## src/rtl/gf_mul_seq.sv

```systemverilog
// -----------------------------------------------------------------------------
// gf_mul_seq
//   Multi-lane sequential GF(2^WIDTH) multiplier. Each lane computes
//   p = a*b mod POLY with a shift-and-add loop that consumes BITS_PER_CYCLE
//   bits of b per RUN cycle, LSB first. All lanes share one control FSM and
//   run in lockstep.
//
//   Handshake: a transfer happens on a rising edge where valid and ready are
//   both 1. The producer holds its data and valid stable until that edge; the
//   consumer may change ready freely. in_ready is high only in IDLE, out_valid
//   is high only in DONE, and p stays stable while out_valid=1 && out_ready=0.
//
//   Optional feature (macro GF_MUL_EARLY_DONE_EN): once the remaining b bits
//   are zero in every lane, the FSM leaves RUN early. Results are unchanged;
//   only latency varies. Without the macro the latency is fixed at
//   WIDTH/BITS_PER_CYCLE+1 edges from accept to out_valid.
//
// Ports
//   clk        in   1            rising-edge clock
//   rst        in   1            synchronous active-high reset
//   in_valid   in   1            a/b operands valid
//   in_ready   out  1            block can accept operands (IDLE only)
//   a          in   LANES*WIDTH  multiplicand, lane i = a[i*WIDTH +: WIDTH]
//   b          in   LANES*WIDTH  multiplier, same packing
//   out_valid  out  1            p holds a finished product (DONE only)
//   out_ready  in   1            consumer takes p
//   p          out  LANES*WIDTH  product, same packing
//   busy       out  1            FSM in RUN or DONE
//   dbg_state  out  2            current FSM state (0=IDLE,1=RUN,2=DONE)
// -----------------------------------------------------------------------------
module gf_mul_seq #(
  parameter int               WIDTH          = 8,
  parameter logic [WIDTH:0]   POLY           = 9'h11D,
  parameter int               LANES          = 4,
  parameter int               BITS_PER_CYCLE = 1
) (
  input  logic                     clk,
  input  logic                     rst,
  input  logic                     in_valid,
  output logic                     in_ready,
  input  logic [LANES*WIDTH-1:0]   a,
  input  logic [LANES*WIDTH-1:0]   b,
  output logic                     out_valid,
  input  logic                     out_ready,
  output logic [LANES*WIDTH-1:0]   p,
  output logic                     busy,
  output logic [1:0]               dbg_state
);

  localparam int STEPS = WIDTH / BITS_PER_CYCLE;
  localparam int CW    = $clog2(STEPS) + 1;
  localparam logic [CW-1:0] LAST_STEP = CW'(STEPS - 1);

  typedef enum logic [1:0] {
    S_IDLE = 2'd0,
    S_RUN  = 2'd1,
    S_DONE = 2'd2
  } state_t;

  state_t                 r_state;
  logic                   r_in_ready;
  logic                   r_out_valid;
  logic                   r_busy;
  logic [LANES*WIDTH-1:0] r_p;
  logic [CW-1:0]          r_cnt;
  // Set once the last step has been applied; RUN then spends one more cycle
  // handing acc over to p on the way into DONE.
  logic                   r_fin;

  logic [WIDTH-1:0] r_sh_a [LANES];
  logic [WIDTH-1:0] r_sh_b [LANES];
  logic [WIDTH-1:0] r_acc  [LANES];

  logic [WIDTH-1:0] w_sh_a_nx [LANES];
  logic [WIDTH-1:0] w_sh_b_nx [LANES];
  logic [WIDTH-1:0] w_acc_nx  [LANES];
  logic             w_fin_nx;
`ifdef GF_MUL_EARLY_DONE_EN
  logic             w_any_b;
`endif

  // Multiply by x modulo POLY: shift left, fold the overflow bit back in.
  function automatic logic [WIDTH-1:0] xtime(input logic [WIDTH-1:0] v);
    return {v[WIDTH-2:0], 1'b0} ^ (v[WIDTH-1] ? POLY[WIDTH-1:0] : '0);
  endfunction

  // One RUN step per lane: BITS_PER_CYCLE unrolled shift-and-add iterations.
  always_comb begin
    logic [WIDTH-1:0] ta, tb, tacc;
    ta   = '0;
    tb   = '0;
    tacc = '0;
`ifdef GF_MUL_EARLY_DONE_EN
    w_any_b = 1'b0;
`endif
    for (int l = 0; l < LANES; l++) begin
      ta   = r_sh_a[l];
      tb   = r_sh_b[l];
      tacc = r_acc[l];
      for (int k = 0; k < BITS_PER_CYCLE; k++) begin
        if (tb[0]) tacc = tacc ^ ta;
        ta = xtime(ta);
        tb = tb >> 1;
      end
      w_sh_a_nx[l] = ta;
      w_sh_b_nx[l] = tb;
      w_acc_nx[l]  = tacc;
`ifdef GF_MUL_EARLY_DONE_EN
      w_any_b = w_any_b | (|tb);
`endif
    end
  end

`ifdef GF_MUL_EARLY_DONE_EN
  // Remaining multiplier bits all zero: further steps cannot change acc.
  assign w_fin_nx = (r_cnt == LAST_STEP) || !w_any_b;
`else
  assign w_fin_nx = (r_cnt == LAST_STEP);
`endif

  always_ff @(posedge clk) begin
    if (rst) begin
      r_state     <= S_IDLE;
      r_in_ready  <= 1'b1;
      r_out_valid <= 1'b0;
      r_busy      <= 1'b0;
      r_p         <= '0;
      r_cnt       <= '0;
      r_fin       <= 1'b0;
      for (int l = 0; l < LANES; l++) begin
        r_sh_a[l] <= '0;
        r_sh_b[l] <= '0;
        r_acc[l]  <= '0;
      end
    end else begin
      case (r_state)
        S_IDLE: begin
          // in_ready is 1 throughout IDLE, so in_valid alone completes the handshake.
          if (in_valid) begin
            for (int l = 0; l < LANES; l++) begin
              r_sh_a[l] <= a[l*WIDTH +: WIDTH];
              r_sh_b[l] <= b[l*WIDTH +: WIDTH];
              r_acc[l]  <= '0;
            end
            r_cnt      <= '0;
            r_fin      <= 1'b0;
            r_state    <= S_RUN;
            r_in_ready <= 1'b0;
            r_busy     <= 1'b1;
          end
        end
        S_RUN: begin
          if (r_fin) begin
            for (int l = 0; l < LANES; l++) begin
              r_p[l*WIDTH +: WIDTH] <= r_acc[l];
            end
            r_state     <= S_DONE;
            r_out_valid <= 1'b1;
          end else begin
            for (int l = 0; l < LANES; l++) begin
              r_sh_a[l] <= w_sh_a_nx[l];
              r_sh_b[l] <= w_sh_b_nx[l];
              r_acc[l]  <= w_acc_nx[l];
            end
            r_cnt <= r_cnt + 1'b1;
            r_fin <= w_fin_nx;
          end
        end
        S_DONE: begin
          if (out_ready) begin
            r_state     <= S_IDLE;
            r_out_valid <= 1'b0;
            r_busy      <= 1'b0;
            r_in_ready  <= 1'b1;
          end
        end
        default: begin
          r_state     <= S_IDLE;
          r_out_valid <= 1'b0;
          r_busy      <= 1'b0;
          r_in_ready  <= 1'b1;
        end
      endcase
    end
  end

  assign in_ready  = r_in_ready;
  assign out_valid = r_out_valid;
  assign busy      = r_busy;
  assign p         = r_p;
  assign dbg_state = r_state;

endmodule
```

## config.mk

```make
export PLATFORM = asap7
export DESIGN_NAME = gf_mul_seq
export DESIGN_NICKNAME = d
export VERILOG_FILES = /design/src/rtl/gf_mul_seq.sv
export SDC_FILE = /design/constraint.sdc
export NUM_CORES = 1
export LEC_CHECK = 0
export ABC_AREA = 1
export BUFFER_PORTS_ARGS = -buffer_cell BUFx2_ASAP7_75t_R
export CAP_MARGIN = 10
export CORE_UTILIZATION = 45
export CORNER = TC
export CTS_CLUSTER_DIAMETER = 20
export DETAILED_ROUTE_END_ITERATION = 10
export PLACE_DENSITY_LB_ADDON = 0.15
export REMOVE_ABC_BUFFERS = 1
export SYNTH_ARGS = -nofsm -noshare
export SYNTH_HDL_FRONTEND = slang
export SYNTH_SLANG_ARGS = --single-unit
```

## constraint.sdc

```tcl
# times in ps, capacitances in fF
create_clock -name clk -period 505 [get_ports clk]
set_input_delay 25.25 -clock clk [delete_from_list [all_inputs] [get_ports clk]]
set_output_delay 25.25 -clock clk [all_outputs]
set_load 2 [all_outputs]
```

==> run_results.csv <==
group,metric,value,unit
clock_tree,clockBufferDepth,2,
clock_tree,root_buffer,"BUFx4",
power_and_ir_drop,ir_drop,0.00267,V
clock_tree,numClockSinks,138,
grt,grt_pass1_vias,6850,
clock_tree,clk_pin_slew_worst_paths,15,ps
worst_hold_path,min_path_type,"primary input to flip-flop",
synth,synth-compound-area-share,24.3,%
synth,syn_inst,712,
setup_path,start_kind,"flip-flop",
setup_path,crit_buf_inv,2,
setup_path,cp.arrival,431,ps
synth,avgSynthCellArea,0.137,µm²
clock_tree,insertion_delay,83,ps
setup_path,worstSetupPathType,"flip-flop to flip-flop",
grt,globalRoutem4Util,2.62,%
drt,first_pass_iters,2,
power_and_ir_drop,power.density,7730,mW/mm²
setup_path,r2r_slack,136,ps
final_layout,diodes,0,
setup_path,r2r_cells,5,
synth,synth-simple-area-share,19.7,%
setup_path,critPathTopFamily,"simple AND/OR/NAND/NOR gates",
synth,synthXorXnorAreaFrac,5.92,%
floorplanning,rows,54,
clock_tree,cts_resized,0,
final_layout,drive_above_1_share,40.6,%
drt,drt_wl_total,1.78,mm
grt,use_m2,17.5,%
final_layout,layout.nets,1068,
drt,drc_errors,0,
clock_tree,cts-buffers-inserted,17,
drt,drt_iter0_drc,89,
timing,max_slew.worst_pin.slew,214,ps
timing,post-route-min-period,369,ps
grt,track_usage,8.04,%
timing,fin_tns_setup,0,ps
synth,synth_warnings,1,
synth,ys_ff_latch,138,
final_layout,syn2layout_area_growth,29.0,%
grt,overflow,0,
setup_path,endpoint_kind,"flip-flop",
clock_tree,cts_max_level,4,
synth,synth_comb_area_leader,"compound AO/OA/AOI/OAI gates",
synth,synth-adder-area-share,0,%
floorplanning,core_region_area,214,µm²
setup_path,crit_required,567,ps
drt,postRouteAntennaNets,0,
grt,m3_usage,16.7,%
grt,grt_max_degree,46,
timing,fmax,2.71,GHz
grt,top_usage_layer,"M2",
timing,hold_viol,0,
synth,synth_cell_types,32,
drt,wire_per_inst,1.59,µm
floorplanning,die_w,16.7,µm
timing,clock_skew,5.17,ps
final_layout,fin_util,58.7,%
power_and_ir_drop,leakagePower,113,nW
setup_path,reg2reg_to,"r_sh_a[1][4]",
timing,grt_setup_unrepaired,"false",
setup_path,critPathMaxStageDelay,92,ps
floorplanning,die_y,16.7,µm
timing,fin_crit_sh,73.0,%
setup_path,cp.depth,5,
setup_path,cp_cell_sequence,"INVx8 > NOR3x2 > NOR2x2 > INVx2 > OAI22x1",
placement,numPortBuffers,104,
setup_path,crit_start,"dbg_state[1]",
power_and_ir_drop,finalPower,0.972,mW
drt,vias_per_cell,6.02,
floorplanning,die_area,279,µm²
floorplanning,io_pins,105,
grt,grt_pass1_wl,2.99,mm
setup_path,reg2reg_from,"dbg_state[1]",
drt,vias,6753,
status,status,"finished clean",
clock_tree,cts_tree,"done",
synth,yosysSeqAreaShare,41.3,%
synth,synth_area,97.5,µm²
final_layout,fillCellCount,1118,
setup_path,cpMaxStageDelayCell,"DFFHQNx1",
timing,slew_viol_final,0,
timing,max_slew_margin,33.1,%
setup_path,cp_max_fo,27,
job,cap_viol_max_count,0,
setup_path,critPathCapture,"r_sh_a[1][4]",
placement,dp_hpwl,1.24,mm
floorplanning,start_util,45.5,%
placement,gp_congestion,0.536,
timing,setup_viol,0,
==> per-layer routing <==
metal  routed length, µm  vias to the layer above
M6                     0                        0
M3                   891                      237
M5                    54                        0
M2                   720                     3584
M7                     0                        -
M1                     -                     2865
M4                   116                       67
==> Yosys cell counts <==
cell | count | area (µm²)
OR2x2 | 1 | 0.0875
BUFx5 | 2 | 0.233
INVx3 | 1 | 0.0729
NOR3x2 | 1 | 0.292
AOI22x1 | 48 | 7.00
BUFx2 | 15 | 1.09
AO21x1 | 5 | 0.437
OAI21x1 | 36 | 4.20
AOI21x1 | 43 | 5.02
NAND3x2 | 1 | 0.292
XNOR2x2 | 9 | 1.44
OA21x2 | 17 | 1.74
NAND2x2 | 1 | 0.146
AND4x1 | 1 | 0.102
AO22x1 | 3 | 0.394
AND3x1 | 11 | 0.962
AOI211x1 | 16 | 2.80
DFFHQNx1 | 138 | 40.2
OA211x2 | 1 | 0.117
OR3x1 | 7 | 0.612
INVx8 | 1 | 0.146
INVx2 | 3 | 0.175
NAND2x1 | 123 | 10.8
NOR2x1 | 40 | 3.50
NAND3x1 | 9 | 1.44
XOR2x2 | 27 | 4.33
OAI22x1 | 14 | 2.04
NOR2x2 | 5 | 0.729
BUFx6f | 3 | 0.437
AND2x2 | 3 | 0.262
INVx1 | 108 | 4.72
BUFx3 | 19 | 1.66
==> worst register-to-register path, stage delays in order (launching register included) <==
cell,delay (ps)
DFFHQNx1,92
INVx8,21
NOR3x2,43
NOR2x2,85
INVx2,72
OAI22x1,36
==> kinds of logic (layout without fill, tap and decap cells) <==
kind of cell              count (synthesis)  count (layout)
DFF                                     138             138
xor gates and xnor gates                 36              36
and+or+nand+nor                         203             203
AOI/OAI and AO/OA                       183             183
buffers and inverters                   152             453
==> what timing repair did <==
item	CTS	global route
setup buffers	0	0
hold endpoints to repair	69	7
hold buffers	186	9
==> worst min path at each step <==
stage / startpoint / to / slack (ps) / cells past startpoint
6_report: rst / p[26] / 8 / 4
5_1_grt: a[14] / r_sh_a[1][6] / 8 / 6
4_1_cts: a[12] / r_sh_a[1][4] / -34 / 3
3_5_place_dp: b[26] / r_sh_b[3][2] / 50 / 3
3_3_place_gp: b[22] / r_sh_b[2][6] / 50 / 3
2_1_floorplan: rst / r_cnt[3] / 20 / 1
==> stage by stage <==
step	area [µm²]	hold WS (ps)	setup WS [ps]	std cells
2_1_floorplan	94.1	20.0	-26.5	673
3_3_place_gp	106	49.5	149	894
3_5_place_dp	106	50.1	145	894
4_1_cts	125	-34.0	137	1112
5_1_grt	126	8.40	118	1121
6_report	126	8.49	136	1121
==> flip-flops by register name, indices dropped and copies added (netlist names) <==
name       cells
p             32
r_acc         32
r_sh_a        32
r_sh_b        32
r_cnt          4
dbg_state      2
busy           1
in_ready       1
out_valid      1
r_fin          1
==> layout by cell type (no fill, tap or decap), types with 9 or more instances in the layout <==
cell	count
OAI22x1	14
BUFx10	19
XNOR2x2	9
OA21x2	17
OAI21x1	36
NOR2x1	40
AOI211x1	16
BUFx2	299
AND3x1	11
NAND3x1	9
NAND2x1	123
XOR2x2	27
INVx1	108
AOI22x1	48
AOI21x1	43
DFFHQNx1	138
==> power by group <==
part | switching [mW] | internal [mW]
combinational | 0.115 | 0.0969
clock | 0.132 | 0.225
sequential | 0.0277 | 0.375
total | 0.275 | 0.697
==> cell type report <==
| type | count | area, µm² | area share (%) |
|---|---|---|---|
| Multi-Input combinational cell | 422 | 48.7 | 38.7 |
| Sequential cell | 138 | 40.2 | 32.0 |
| Timing Repair Buffer | 308 | 22.6 | 18.0 |
| Clock buffer | 27 | 5.44 | 4.33 |
| Inverter | 113 | 5.12 | 4.07 |
| Tap cell | 108 | 3.15 | 2.50 |
| Clock inverter | 5 | 0.437 | 0.348 |
Power figures use the tool's default switching activity.
